File: config.mk
export PLATFORM = asap7
export DESIGN_NAME = mb_atm_controller_flat
export DESIGN_NICKNAME = d
export VERILOG_FILES = /design/src/rtl/mb_atm_controller_if.sv /design/src/rtl/mb_atm_controller.sv /design/src/flat_wrapper.sv
export SDC_FILE = /design/constraint.sdc
export NUM_CORES = 1
export LEC_CHECK = 0
export ABC_AREA = 1
export ABC_CLOCK_PERIOD_IN_PS = 510
export BUFFER_PORTS_ARGS = -buffer_cell BUFx2_ASAP7_75t_R
export CAP_MARGIN = 20
export CORE_AREA = 1.5 1.5 10.9 13.4
export CORNER = TC
export DETAILED_ROUTE_END_ITERATION = 10
export DIE_AREA = 0 0 12.4 14.9
export PLACE_DENSITY_LB_ADDON = 0.2
export SLEW_MARGIN = 30
export SYNTH_ARGS = -nofsm -noshare
export SYNTH_HDL_FRONTEND = slang
export SYNTH_SLANG_ARGS = --single-unit
File: constraint.sdc
# times in ps, capacitances in fF
create_clock -name CLK -period 510 [get_ports CLK]
set_input_delay 51 -clock CLK [delete_from_list [all_inputs] [get_ports CLK]]
set_output_delay 51 -clock CLK [all_outputs]
set_load 2 [all_outputs]
File: src/rtl/mb_atm_controller_if.sv
// Signal bundle for the Multibanco ATM session controller.
//
// Signalling: there is no valid/ready pair. EN is a level-sensitive session
// qualifier; while a session is open the serial lines (SALDO, PIN, VAL) are
// sampled on every rising CLK edge spent in the matching shifting state, MSB
// first, and COD is sampled once in the operation-select state. All outputs are
// registered except PAR, which follows SALDO_OUT combinationally.
//
// Modports:
//   master - session driver: drives EN/PIN/COD/VAL/SALDO, observes outputs
//   slave  - the controller: samples inputs, drives outputs and dbg_state
interface mb_atm_controller_if;
  logic       EN;
  logic       PIN;
  logic       COD;
  logic       VAL;
  logic       SALDO;
  logic       COD_OUT;
  logic [3:0] VAL_OUT;
  logic [3:0] SALDO_OUT;
  logic [4:0] ECRA;
  logic       PAR;
  logic [3:0] dbg_state;

  modport master (
    output EN, PIN, COD, VAL, SALDO,
    input  COD_OUT, VAL_OUT, SALDO_OUT, ECRA, PAR, dbg_state
  );

  modport slave (
    input  EN, PIN, COD, VAL, SALDO,
    output COD_OUT, VAL_OUT, SALDO_OUT, ECRA, PAR, dbg_state
  );
endinterface

File: src/rtl/mb_atm_controller.sv
// Multibanco ATM session controller.
//
// Flow: IDLE -> LOAD (4 serial balance bits) -> PIN_IN (4 serial PIN bits)
// -> CHECK -> SELECT -> {DONE (balance inquiry) | VAL_IN -> DISPENSE -> DONE}.
// Wrong PINs accumulate in a tries counter that survives aborted sessions;
// reaching MAX_TRIES locks the block in BLOCKED until RST.
//
// Ports:
//   CLK - system clock, rising edge
//   RST - synchronous reset, active high
//   bus - mb_atm_controller_if.slave (EN/PIN/COD/VAL/SALDO in;
//         COD_OUT/VAL_OUT/SALDO_OUT/ECRA/PAR/dbg_state out)
module mb_atm_controller #(
  parameter logic [3:0] PIN_CODE  = 4'b1010,
  parameter int         MAX_TRIES = 3
) (
  input logic                   CLK,
  input logic                   RST,
  mb_atm_controller_if.slave    bus
);

  localparam logic [3:0] S_IDLE     = 4'd0;
  localparam logic [3:0] S_LOAD     = 4'd1;
  localparam logic [3:0] S_PIN_IN   = 4'd2;
  localparam logic [3:0] S_CHECK    = 4'd3;
  localparam logic [3:0] S_SELECT   = 4'd4;
  localparam logic [3:0] S_VAL_IN   = 4'd5;
  localparam logic [3:0] S_DISPENSE = 4'd6;
  localparam logic [3:0] S_DONE     = 4'd7;
  localparam logic [3:0] S_BLOCKED  = 4'd8;

  localparam logic [4:0] M_WELCOME   = 5'd0;
  localparam logic [4:0] M_LOADING   = 5'd1;
  localparam logic [4:0] M_ENTER_PIN = 5'd2;
  localparam logic [4:0] M_WRONG_PIN = 5'd3;
  localparam logic [4:0] M_SELECT_OP = 5'd4;
  localparam logic [4:0] M_ENTER_VAL = 5'd5;
  localparam logic [4:0] M_DISPENSED = 5'd6;
  localparam logic [4:0] M_BALANCE   = 5'd7;
  localparam logic [4:0] M_NO_FUNDS  = 5'd8;
  localparam logic [4:0] M_BLOCKED   = 5'd9;

  localparam logic [2:0] TRIES_LIMIT = 3'(MAX_TRIES);

  logic [3:0] state;
  logic [1:0] bit_cnt;
  logic [2:0] tries;
  logic [2:0] tries_inc;
  logic [3:0] pin_sr;
  logic [3:0] amt_sr;
  logic [4:0] ecra;
  logic [3:0] val_out;
  logic [3:0] saldo_out;
  logic       cod_out;
  logic       in_session;

  assign tries_inc = tries + 3'd1;

  // States in which dropping EN abandons the session.
  assign in_session = (state == S_LOAD)   || (state == S_PIN_IN) ||
                      (state == S_CHECK)  || (state == S_SELECT) ||
                      (state == S_VAL_IN) || (state == S_DISPENSE);

  always_ff @(posedge CLK) begin
    if (RST) begin
      state     <= S_IDLE;
      bit_cnt   <= 2'd0;
      tries     <= 3'd0;
      pin_sr    <= 4'd0;
      amt_sr    <= 4'd0;
      ecra      <= M_WELCOME;
      val_out   <= 4'd0;
      saldo_out <= 4'd0;
      cod_out   <= 1'b0;
    end else if (in_session && !bus.EN) begin
      // Abort: clear outputs and partial data, but keep tries.
      state     <= S_IDLE;
      bit_cnt   <= 2'd0;
      pin_sr    <= 4'd0;
      amt_sr    <= 4'd0;
      ecra      <= M_WELCOME;
      val_out   <= 4'd0;
      saldo_out <= 4'd0;
      cod_out   <= 1'b0;
    end else begin
      case (state)
        S_IDLE: begin
          ecra      <= M_WELCOME;
          val_out   <= 4'd0;
          saldo_out <= 4'd0;
          cod_out   <= 1'b0;
          if (bus.EN) begin
            state   <= S_LOAD;
            ecra    <= M_LOADING;
            bit_cnt <= 2'd0;
          end
        end
        S_LOAD: begin
          saldo_out <= {saldo_out[2:0], bus.SALDO};
          bit_cnt   <= bit_cnt + 2'd1;
          if (bit_cnt == 2'd3) begin
            state   <= S_PIN_IN;
            bit_cnt <= 2'd0;
            ecra    <= (tries != 3'd0) ? M_WRONG_PIN : M_ENTER_PIN;
          end
        end
        S_PIN_IN: begin
          pin_sr  <= {pin_sr[2:0], bus.PIN};
          bit_cnt <= bit_cnt + 2'd1;
          if (bit_cnt == 2'd3) begin
            state <= S_CHECK;
          end
        end
        S_CHECK: begin
          if (pin_sr == PIN_CODE) begin
            tries <= 3'd0;
            state <= S_SELECT;
            ecra  <= M_SELECT_OP;
          end else if (tries_inc == TRIES_LIMIT) begin
            tries     <= tries_inc;
            state     <= S_BLOCKED;
            ecra      <= M_BLOCKED;
            val_out   <= 4'd0;
            saldo_out <= 4'd0;
            cod_out   <= 1'b0;
          end else begin
            tries   <= tries_inc;
            state   <= S_PIN_IN;
            ecra    <= M_WRONG_PIN;
            bit_cnt <= 2'd0;
          end
        end
        S_SELECT: begin
          cod_out <= bus.COD;
          if (bus.COD) begin
            state <= S_DONE;
            ecra  <= M_BALANCE;
          end else begin
            state   <= S_VAL_IN;
            ecra    <= M_ENTER_VAL;
            bit_cnt <= 2'd0;
          end
        end
        S_VAL_IN: begin
          amt_sr  <= {amt_sr[2:0], bus.VAL};
          bit_cnt <= bit_cnt + 2'd1;
          if (bit_cnt == 2'd3) begin
            state <= S_DISPENSE;
          end
        end
        S_DISPENSE: begin
          // The amount <= balance guard makes the subtraction underflow-free.
          if ((amt_sr != 4'd0) && (amt_sr <= saldo_out)) begin
            saldo_out <= saldo_out - amt_sr;
            val_out   <= amt_sr;
            ecra      <= M_DISPENSED;
          end else begin
            val_out <= 4'd0;
            ecra    <= M_NO_FUNDS;
          end
          state <= S_DONE;
        end
        S_DONE: begin
          if (!bus.EN) begin
            state     <= S_IDLE;
            ecra      <= M_WELCOME;
            val_out   <= 4'd0;
            saldo_out <= 4'd0;
            cod_out   <= 1'b0;
          end
        end
        S_BLOCKED: begin
          ecra      <= M_BLOCKED;
          val_out   <= 4'd0;
          saldo_out <= 4'd0;
          cod_out   <= 1'b0;
        end
        default: begin
          state <= S_IDLE;
          ecra  <= M_WELCOME;
        end
      endcase
    end
  end

  assign bus.ECRA      = ecra;
  assign bus.VAL_OUT   = val_out;
  assign bus.SALDO_OUT = saldo_out;
  assign bus.COD_OUT   = cod_out;
  assign bus.PAR       = ^saldo_out;
  assign bus.dbg_state = state;

endmodule

File: src/flat_wrapper.sv
// flat-port wrapper written by rule: the top's interface ports become plain ports
module mb_atm_controller_flat 
#(
  parameter logic [3:0] PIN_CODE  = 4'b1010,
  parameter int         MAX_TRIES = 3
)
  (CLK, RST, bus_EN, bus_PIN, bus_COD, bus_VAL, bus_SALDO, bus_COD_OUT, bus_VAL_OUT, bus_SALDO_OUT, bus_ECRA, bus_PAR, bus_dbg_state);
  mb_atm_controller_if bus_i ();
  input logic CLK;
  input logic RST;
  input wire logic [$bits(bus_i.EN)-1:0] bus_EN;
  input wire logic [$bits(bus_i.PIN)-1:0] bus_PIN;
  input wire logic [$bits(bus_i.COD)-1:0] bus_COD;
  input wire logic [$bits(bus_i.VAL)-1:0] bus_VAL;
  input wire logic [$bits(bus_i.SALDO)-1:0] bus_SALDO;
  output wire logic [$bits(bus_i.COD_OUT)-1:0] bus_COD_OUT;
  output wire logic [$bits(bus_i.VAL_OUT)-1:0] bus_VAL_OUT;
  output wire logic [$bits(bus_i.SALDO_OUT)-1:0] bus_SALDO_OUT;
  output wire logic [$bits(bus_i.ECRA)-1:0] bus_ECRA;
  output wire logic [$bits(bus_i.PAR)-1:0] bus_PAR;
  output wire logic [$bits(bus_i.dbg_state)-1:0] bus_dbg_state;
  assign bus_i.EN = bus_EN;
  assign bus_i.PIN = bus_PIN;
  assign bus_i.COD = bus_COD;
  assign bus_i.VAL = bus_VAL;
  assign bus_i.SALDO = bus_SALDO;
  assign bus_COD_OUT = bus_i.COD_OUT;
  assign bus_VAL_OUT = bus_i.VAL_OUT;
  assign bus_SALDO_OUT = bus_i.SALDO_OUT;
  assign bus_ECRA = bus_i.ECRA;
  assign bus_PAR = bus_i.PAR;
  assign bus_dbg_state = bus_i.dbg_state;
  mb_atm_controller #(.PIN_CODE(PIN_CODE), .MAX_TRIES(MAX_TRIES)) u_core (.CLK(CLK), .RST(RST), .bus(bus_i));
endmodule
==> flow_summary.ini, run 1 <==
[layout]
fillers = 532
drive_gt1_frac = 0.3449
postLayoutCellArea_um2 = 36.74
multi_input_area_um2 = 20.21
final_nets = 294
final_common_cell = NOR2x1
layout_common_cells = NOR2x1 (35), DFFHQNx1 (30), INVx1 (27)
n_antenna_cell = 0
area_growth_pct = 10.96
regArea_um2 = 8.748

[job]
cap_violations = 0

[sta]
setup_violations = 0
tns_ps = 0
period_minus_slack_ps = 310.6
fmax_mhz = 3219
timing.final.crit_share = 0.6091
clock_skew_ps = 3.551
drv_slew = 0
worstMarginPinSlew_ps = 119.6
setup_slack_ps = 199.4
hold_viol = 0
rsz0062_at_grt = no
max_slew_margin = 0.6264

[setup_path]
worstPathRequired_ps = 555
critPathCaptureType = flop
rr_worst_depth = 7
setup.worst_path.start_class = flop
worst-path-max-fanout = 15
r2r-end = u_core.bus.dbg_state[0]
r2r_start = u_core.bus.dbg_state[1]
cp_cell_sequence = NOR2x1 -> NOR2x1 -> OAI21x1 -> AND2x4 -> INVx8 -> AO21x1 -> NOR2x1
critPathArrivalTime_ps = 355
path_class = reg -> reg
slowest_stage = DFFHQNx1
crit_top_cell = NOR2x1
slowest_delay_ps = 92
ff2ff_setup_slack_ps = 199

[die]
fp.coreArea_um2 = 108.5
pin_count = 26
rows = 43
initial_core_util = 0.3053
fp.dieArea_um2 = 184.8
die_h_um = 14.90
die_w_um = 12.40

[global_route]
grt_max_degree = 16
grt_use_total = 0.04193
grt_pass1_vias = 1989
grt_pass1_wl_um = 982
gr-total-overflow = 0

[clock_tree]
cts_max_level = 2
cts_tree = built
cts_root_buf = BUFx4
clockBufferDepth = 2
cts_hold_repair.buffers = 0
cts_resized = 0
cts_buffers = 5
cts_setup_buffers = 0
clock_sinks = 30
clk_latency_ps = 55
path_clk_slew_ps = 20

[worst_hold_path]
holdPathStages = 2
holdPathEnd = u_core.tries[2]
holdCritPathClass = in -> reg
min-delay-start = RST

[placement]
dpl.hpwl_um = 510.7
dpl-instance-area_um2 = 35.75
gp_congestion = 0.5003
io_buffers = 24
dp_worst_setup_slack_ps = 197.8

[yosys]
yosys.area.top_type_share = 0.2642
synth_warnings = 1
synthFlopType = DFFHQNx1
yosysTopAreaCell = DFFHQNx1
syn_nets = 273
ys_top_cells_by_area = DFFHQNx1 (26%), NOR2x1 (9.2%), NAND2x1 (6.3%), AOI21x1 (6.0%), OAI21x1 (5.6%)
synth-async-reset-ratio = 0
netlist_area_um2 = 33.11
synth.ff_latch_count = 30
avgSynthCellArea_um2 = 0.1249
ys_seq_area_frac = 0.2642
synth_cell_types = 37
synth_cells = 265

[drt]
vias_per_cell = 5.456
drt-total-wl_um = 609
ant_nets = 0
via_count = 2035
drt_drc_violations_left = 0
first_pass_iters = 2
wl_per_cell_um = 1.633
first_iter_violations = 42

[pwr]
p_leak_nw = 34.88
ir_drop_mv = 2.279
p_per_area_nw_per_um2 = 8689

[outcome]
outcome = finished, final reports clean
-- power by group --
part / total, W / internal (W) / switching (W)
logic: 0.000161 / 0.0000569 / 0.000104
registers: 0.0000982 / 0.0000841 / 0.0000140
clock network: 0.0000605 / 0.0000348 / 0.0000257
total: 0.000319 / 0.000176 / 0.000143
-- layout make-up --
| class | count | area share |
|---|---|---|
| Timing Repair Buffer | 24 | 0.04762 |
| Tie cell | 1 | 0.001190 |
| Clock inverter | 1 | 0.001984 |
| Clock buffer | 7 | 0.02500 |
| Multi-Input combinational cell | 182 | 0.5500 |
| Tap cell | 86 | 0.06825 |
| Inverter | 42 | 0.06786 |
| Sequential cell | 30 | 0.2381 |
-- routing by layer --
metal	part of all wire	vias up	wire length [um]	global-route usage
M7	0	-	0	0
M6	0	0	0	0
M5	0.036	0	22	0.01641
M4	0.049	17	30	0.01379
M3	0.51	61	313	0.08697
M2	0.40	1087	244	0.08616
M1	-	870	-	-
-- how the worst max path moves through the flow --
stage                                    endpoint  slack (ps)                    start
after floorplan                u_core.bus.ECRA[2]         243  u_core.bus.dbg_state[2]
after global placement    u_core.bus.dbg_state[0]         200  u_core.bus.dbg_state[1]
after detailed placement  u_core.bus.dbg_state[0]         198  u_core.bus.dbg_state[1]
after CTS                 u_core.bus.dbg_state[0]         202  u_core.bus.dbg_state[1]
after global routing      u_core.bus.dbg_state[0]         189  u_core.bus.dbg_state[1]
final                     u_core.bus.dbg_state[0]         199  u_core.bus.dbg_state[1]
-- per-stage QoR --
step	cells	hold WS, ps	util	total power (W)
after floorplan	265	46.69	-	0.0002574
after global placement	365	65.88	0.3296	0.0002639
after detailed placement	365	66.24	0.3296	0.0002636
after CTS	373	4.189	0.3388	0.0003230
after global routing	373	3.446	0.3388	0.0003320
final	373	6.072	0.3388	0.0003193
-- worst max-delay path, delay by kind of cell (launching register included) --
kind / cells / cell delay (ps)
DFF: 1 / 92
buffers and inverters: 1 / 20
and+or+nand+nor: 4 / 127
AOI/OAI and AO/OA: 2 / 52
-- sequential cells by signal, summed over array words and instances, names as in the netlist --
register              flops
u_core.amt_sr             4
u_core.bus.ECRA           4
u_core.bus.SALDO_OUT      4
u_core.bus.VAL_OUT        4
u_core.bus.dbg_state      4
u_core.pin_sr             4
u_core.tries              3
u_core.bit_cnt            2
u_core.bus.COD_OUT        1
-- cell usage after synthesis, types with 3 or more instances --
cell type and instances:
INVx3 4, XOR2x2 7, NOR2x2 6, AND3x1 5, AO21x1 13, INVx1 27
NAND2x2 12, BUFx6f 4, INVx4 5, OR3x1 6, OA21x2 5, BUFx12f 3
INVx2 3, DFFHQNx1 30, NAND2x1 24, AND2x4 3, NOR2x1 35, NAND3x1 7
AND2x2 11, AOI21x1 17, OAI21x1 16
-- kinds of logic after synthesis --
logic type                 count (synthesis)  share of synthesized area
and+or+nand+nor                          117                     0.3791
AOI/OAI and AO/OA                         57                     0.1911
buffers and inverters                     52                     0.1242
xor gates and xnor gates                   7                    0.03391
other                                      1                   0.001321
DFF                                       30                     0.2642
adders and majority gates                  1                   0.006165
Power figures use the tool's default switching activity.
==> inputs of run 2 (changes only) <==
Settings changed: ABC_CLOCK_PERIOD_IN_PS 510 to 250.
Clock period 510 ps to 250 ps, I/O delays scaled along.
==> run 2 against run 1 <==
  * The flow now finishes with violations (negative setup slack)
  * Total power increased by 140%
  * Worst setup slack got worse by 200 ps
  * Count of clock-buffer cells in the layout grew 1
  * Cell area is 21% higher
  * Sequential share of layout area shrank 4.1 points
  * Final cell count rose by 18%
  * Core utilization rose by 7.1 points
  * Critical path depth rose by 2
  * Wire length increased by 9.2%
  * Largest power group unchanged
==> flow_summary.ini, run 2 (synthesized netlist as in run 1, its figures left out) <==
[die]
fp.coreArea_um2 = 108.5
fp.dieArea_um2 = 184.8
die_w_um = 12.40
die_h_um = 14.90
initial_core_util = 0.3053
pin_count = 26
rows = 43

[drt]
drt-total-wl_um = 665
drt_drc_violations_left = 0
ant_nets = 0
wl_per_cell_um = 1.505
vias_per_cell = 5.240
via_count = 2316
first_iter_violations = 8
first_pass_iters = 2

[pwr]
combPwrFrac = 0.617
pwr-share-clk = 0.148
intPower_w = 0.0004551
p_per_area_nw_per_um2 = 17510
p_seq_frac = 0.235
swShare = 0.4145
p_leak_nw = 50.57
ir_drop_mv = 3.866
p_switching_w = 0.0003223

[sta]
fmax_mhz = 3951
period_minus_slack_ps = 253.1
holdWs_ps = 7.231
clock_skew_ps = 3.672
tns_ps = -13.48
setup_slack_ps = -3.106
worstMarginPinSlew_ps = 57.54
max_slew_margin = 0.8202
setup_violations = 6
rsz0062_at_grt = yes
timing.final.crit_share = 1.012
drv_slew = 0
hold_viol = 0

[layout]
postLayoutCellArea_um2 = 44.41
layout_common_cells = BUFx3 (52), NOR2x1 (31), DFFHQNx1 (29)
final_common_cell = BUFx3
final_nets = 363
drive_gt1_frac = 0.5000
final-instance-count-excl-fill = 442
area_growth_pct = 34.13
n_antenna_cell = 0
fillers = 574

[clock_tree]
cts_buffers = 5
clk_latency_ps = 55
cts_max_level = 2
clockBufferDepth = 2
path_clk_slew_ps = 21
cts_root_buf = BUFx4
cts_tree = built
clock_sinks = 30

[placement]
dp_worst_setup_slack_ps = -14.86
dpl.cell_count = 415
dpl.hpwl_um = 567.2
gp_congestion = 0.5103
dpl-instance-area_um2 = 40.72
io_buffers = 24

[worst_hold_path]
holdPathEnd = u_core.pin_sr[0]
holdCritPathClass = in -> reg
min-delay-start = bus_PIN
holdPathStages = 3

[global_route]
grt_pass1_vias = 2261
grt_pass1_wl_mm = 1.057
grt_max_degree = 10
grt_use_total = 0.04582
gr-total-overflow = 0

[job]
cap_violations = 0

[setup_path]
critical-path-top-delay-family = flip-flops
critPathArrivalTime_ps = 296
critPathBufInv = 3
worstPathRequired_ps = 293
r2r_start = u_core.bus.dbg_state[2]
worst-path-max-fanout = 4
ff2ff_setup_slack_ps = -3
path_class = reg -> reg
rr_worst_depth = 9
slowest_delay_ps = 72
cp_cell_sequence = BUFx3 -> BUFx3 -> NAND2x2 -> NAND2x1 -> NOR2x2 -> INVx2 -> AOI21x1 -> OAI21x1 -> AOI21x1
setup.worst_path.start_class = flop
critPathCaptureType = flop
slowest_stage = DFFHQNx2
r2r-end = u_core.bus.SALDO_OUT[0]

[outcome]
violations = negative setup slack
outcome = finished, violations left
## run 2: power groups by stage
stage | Clock, W | Combinational (W) | Sequential, W
detailed placement | 0 | 0.000445 | 0.000190
global placement | 0 | 0.000446 | 0.000190
CTS | 0.000118 | 0.000464 | 0.000182
global route | 0.000122 | 0.000503 | 0.000183
finish | 0.000115 | 0.000480 | 0.000182
floorplan | 0 | 0.000334 | 0.000188
## run 2: worst max path at each step
| stage | from | endpoint | slack (ps) | depth (start not counted) |
|---|---|---|---|---|
| final | u_core.bus.dbg_state[2] | u_core.bus.SALDO_OUT[0] | -3 | 9 |
| after global routing | u_core.bus.dbg_state[2] | u_core.bus.SALDO_OUT[3] | -10 | 9 |
| after CTS | u_core.bus.dbg_state[2] | u_core.bus.SALDO_OUT[0] | -4 | 8 |
| after detailed placement | u_core.bus.dbg_state[2] | u_core.bus.SALDO_OUT[3] | -15 | 7 |
| after global placement | u_core.bus.dbg_state[0] | u_core.bus.SALDO_OUT[3] | -14 | 10 |
| after floorplan | u_core.bus.dbg_state[2] | u_core.bus.ECRA[2] | -9 | 9 |
## run 2: routing by layer
metal  vias to the layer above  GRT usage  wire length (um)
M1                        1008          -                 -
M7                           -          0                 0
M5                           0    0.01857                22
M2                        1236    0.09203               261
M4                          17    0.01532                34
M3                          55    0.09612               346
M6                           0          0                 0
## run 2: timing repair
| item | CTS | global route |
|---|---|---|
| setup endpoints to repair | 25 | 28 |
| endpoints found under the hold margin | 1 | 0 |
| setup buffers | 10 | 8 |
| hold buffers | 2 | 0 |
| resized for setup | 3 | 16 |
| pin swaps | 20 | 26 |
| gates cloned | 0 | 0 |
## run 2: worst min-delay path, delay by kind of cell
kind / cells / cell delay [ps]
AOI/OAI and AO/OA: 1 / 19
buffers and inverters: 1 / 15
and+or+nand+nor: 1 / 18
## run 2: through the flow
step | power [W] | utilization
floorplan | 0.0005226 | -
global placement | 0.0006352 | 0.3755
detailed placement | 0.0006346 | 0.3755
CTS | 0.0007644 | 0.3955
global route | 0.0008085 | 0.4095
finish | 0.0007775 | 0.4095
## run 2: cell type report
class,instances,area [um^2],share of cell area
clock buffer,8,0.9040,0.02035
tap,86,2.508,0.05647
timing repair buffer,93,8.938,0.2012
tie,1,0.04374,0.0009849
multi-input combinational,182,20.73,0.4668
inverter,42,2.522,0.05680
sequential,30,8.763,0.1973
==> inputs of run 3 (changes only) <==
Settings changed: CORE_AREA 1.5 1.5 10.9 13.4 to 1.5 1.5 13.2 11.1, DIE_AREA 0 0 12.4 14.9 to 0 0 14.7 12.6, SETUP_SLACK_MARGIN set to 20.0.
==> run 3 against run 2 <==
  * Sequential power about the same
  * Via count increased by 1.4%
  * Largest power group unchanged
  * Final cell count decreased by 3.2%
  * The flow still finishes with violations (negative setup slack)
  * Critical path depth decreased by 1
  * Worst setup slack got worse by 5.4 ps
  * Hold slack got worse by 0.19 ps
==> flow_summary.ini, run 3 (synthesized netlist as in run 1, its figures left out) <==
[setup_path]
worst-path-max-fanout = 6
r2r_start = u_core.bus.dbg_state[2]
rr_worst_depth = 8
ff2ff_setup_slack_ps = -8
worstPathRequired_ps = 293
critPathCaptureType = flop
setup.worst_path.start = u_core.bus.dbg_state[2]
setup.worst_path.start_class = flop
endpoint = u_core.bus.ECRA[2]
path_class = reg -> reg
critPathArrivalTime_ps = 302
r2r-end = u_core.bus.ECRA[2]

[layout]
area_growth_pct = 34.04
layout_common_cells = BUFx3 (53), NOR2x1 (30), DFFHQNx1 (28)
drive_gt1_frac = 0.5168
n_antenna_cell = 0
final-instance-count-excl-fill = 428
final_nets = 365
final_common_cell = BUFx3

[global_route]
gr-total-overflow = 0
grt_max_degree = 10
grt_pass1_wl_mm = 1.079
grt_use_total = 0.04636
grt_pass1_vias = 2242

[sta]
max_slew_margin = 0.8235
worstMarginPinSlew_ps = 56.49
clock_skew_ps = 3.144
fmax_mhz = 3869
period_minus_slack_ps = 258.5
hold_viol = 0
setup_slack_ps = -8.492
drv_slew = 0
timing.final.crit_share = 1.034
setup_violations = 11
rsz0062_at_grt = yes

[pwr]
swShare = 0.4140
p_switching_w = 0.0003364
p_leak_nw = 50.83
ir_drop_mv = 3.725
combPwrFrac = 0.634
pwr-share-clk = 0.142
p_seq_frac = 0.224
intPower_w = 0.0004760
p_per_area_nw_per_um2 = 18310
power_w = 0.0008124

[drt]
wl_m2_um = 334
drt-total-wl_um = 681
drt_drc_violations_left = 0
highest_layer = M5
vias_per_cell = 5.486
ant_nets = 0
dr_wl_m3_um = 291
via_count = 2348
m4_length_um = 35
wl_per_cell_um = 1.591
first_pass_iters = 4
first_iter_violations = 38

[die]
rows = 35
fp.dieArea_um2 = 185.2
initial_core_util = 0.3004
pin_count = 26
fp.coreArea_um2 = 110.2
die_h_um = 12.60
die_w_um = 14.70

[placement]
gp_congestion = 0.5375
dpl.cell_count = 404
io_buffers = 24
dpl.hpwl_um = 561.7

[worst_hold_path]
holdCritPathClass = in -> reg

[clock_tree]
path_clk_slew_ps = 20
cts_root_buf = BUFx4
cts_tree = built
clock_sinks = 30
clk_latency_ps = 55
cts_buffers = 5
cts_max_level = 2
clockBufferDepth = 2

[job]
cap_violations = 0

[outcome]
violations = negative setup slack
outcome = finished, violations left
-- run 3: worst min path at each step --
stage / startpoint / end / cells past startpoint
5_1_grt: bus_PIN / u_core.pin_sr[0] / 3
3_3_place_gp: RST / u_core.tries[2] / 2
2_1_floorplan: RST / u_core.tries[2] / 1
4_1_cts: bus_PIN / u_core.pin_sr[0] / 3
3_5_place_dp: RST / u_core.tries[2] / 2
6_report: bus_PIN / u_core.pin_sr[0] / 3
-- run 3: final cells by class --
cell class | count | area, um^2
Timing Repair Buffer | 95 | 9.025
Clock buffer | 8 | 0.9040
Tie cell | 1 | 0.04374
Sequential cell | 30 | 8.777
Fill cell | 565 | 65.84
Multi-Input combinational cell | 182 | 21.04
Inverter | 42 | 2.552
Tap cell | 70 | 2.041
-- run 3: worst max-delay path, cell delays in order (launching register included) --
cell and delay, ps:
DFFHQNx2 80, NAND2x2 22, BUFx3 23, OR3x1 34, OAI21x1 21, NOR2x2 19
INVx4 18, NOR3x1 16, AOI21x1 13
-- run 3: per-layer routing --
| layer | track usage | vias up |
|---|---|---|
| M1 | - | 1012 |
| M2 | 0.1225 | 1237 |
| M3 | 0.07751 | 78 |
| M4 | 0.01596 | 21 |
| M5 | 0.01228 | 0 |
| M6 | 0 | 0 |
| M7 | 0 | - |
-- run 3: power groups by stage --
stage | combinational, W | clock, W | sequential [W]
2_1_floorplan | 0.000338 | 0 | 0.000188
3_3_place_gp | 0.000461 | 0 | 0.000188
3_5_place_dp | 0.000462 | 0 | 0.000188
4_1_cts | 0.000474 | 0.000119 | 0.000182
5_1_grt | 0.000538 | 0.000123 | 0.000182
6_report | 0.000515 | 0.000116 | 0.000182
-- run 3: what timing repair did --
action | 4_1_cts | 5_1_grt
hold endpoints to repair | 2 | 0
gates resized for setup | 11 | 15
hold buffers | 2 | 0
pin swaps | 25 | 28
setup endpoints to repair | 31 | 32
cloned | 1 | 0
setup buffers | 3 | 11
-- run 3: stage by stage --
stage | instance area (um^2) | setup slack, ps | hold slack, ps | setup TNS [ps] | util
2_1_floorplan | 33.23 | -9.043 | 20.69 | -34.46 | -
3_3_place_gp | 40.88 | -8.809 | 39.14 | -39.64 | 0.3709
3_5_place_dp | 40.88 | -7.882 | 39.19 | -47.71 | 0.3709
4_1_cts | 42.75 | -7.447 | 5.746 | -43.37 | 0.3878
5_1_grt | 44.38 | -16.57 | 4.593 | -201.7 | 0.4026
6_report | 44.38 | -8.492 | 7.042 | -40.86 | 0.4026
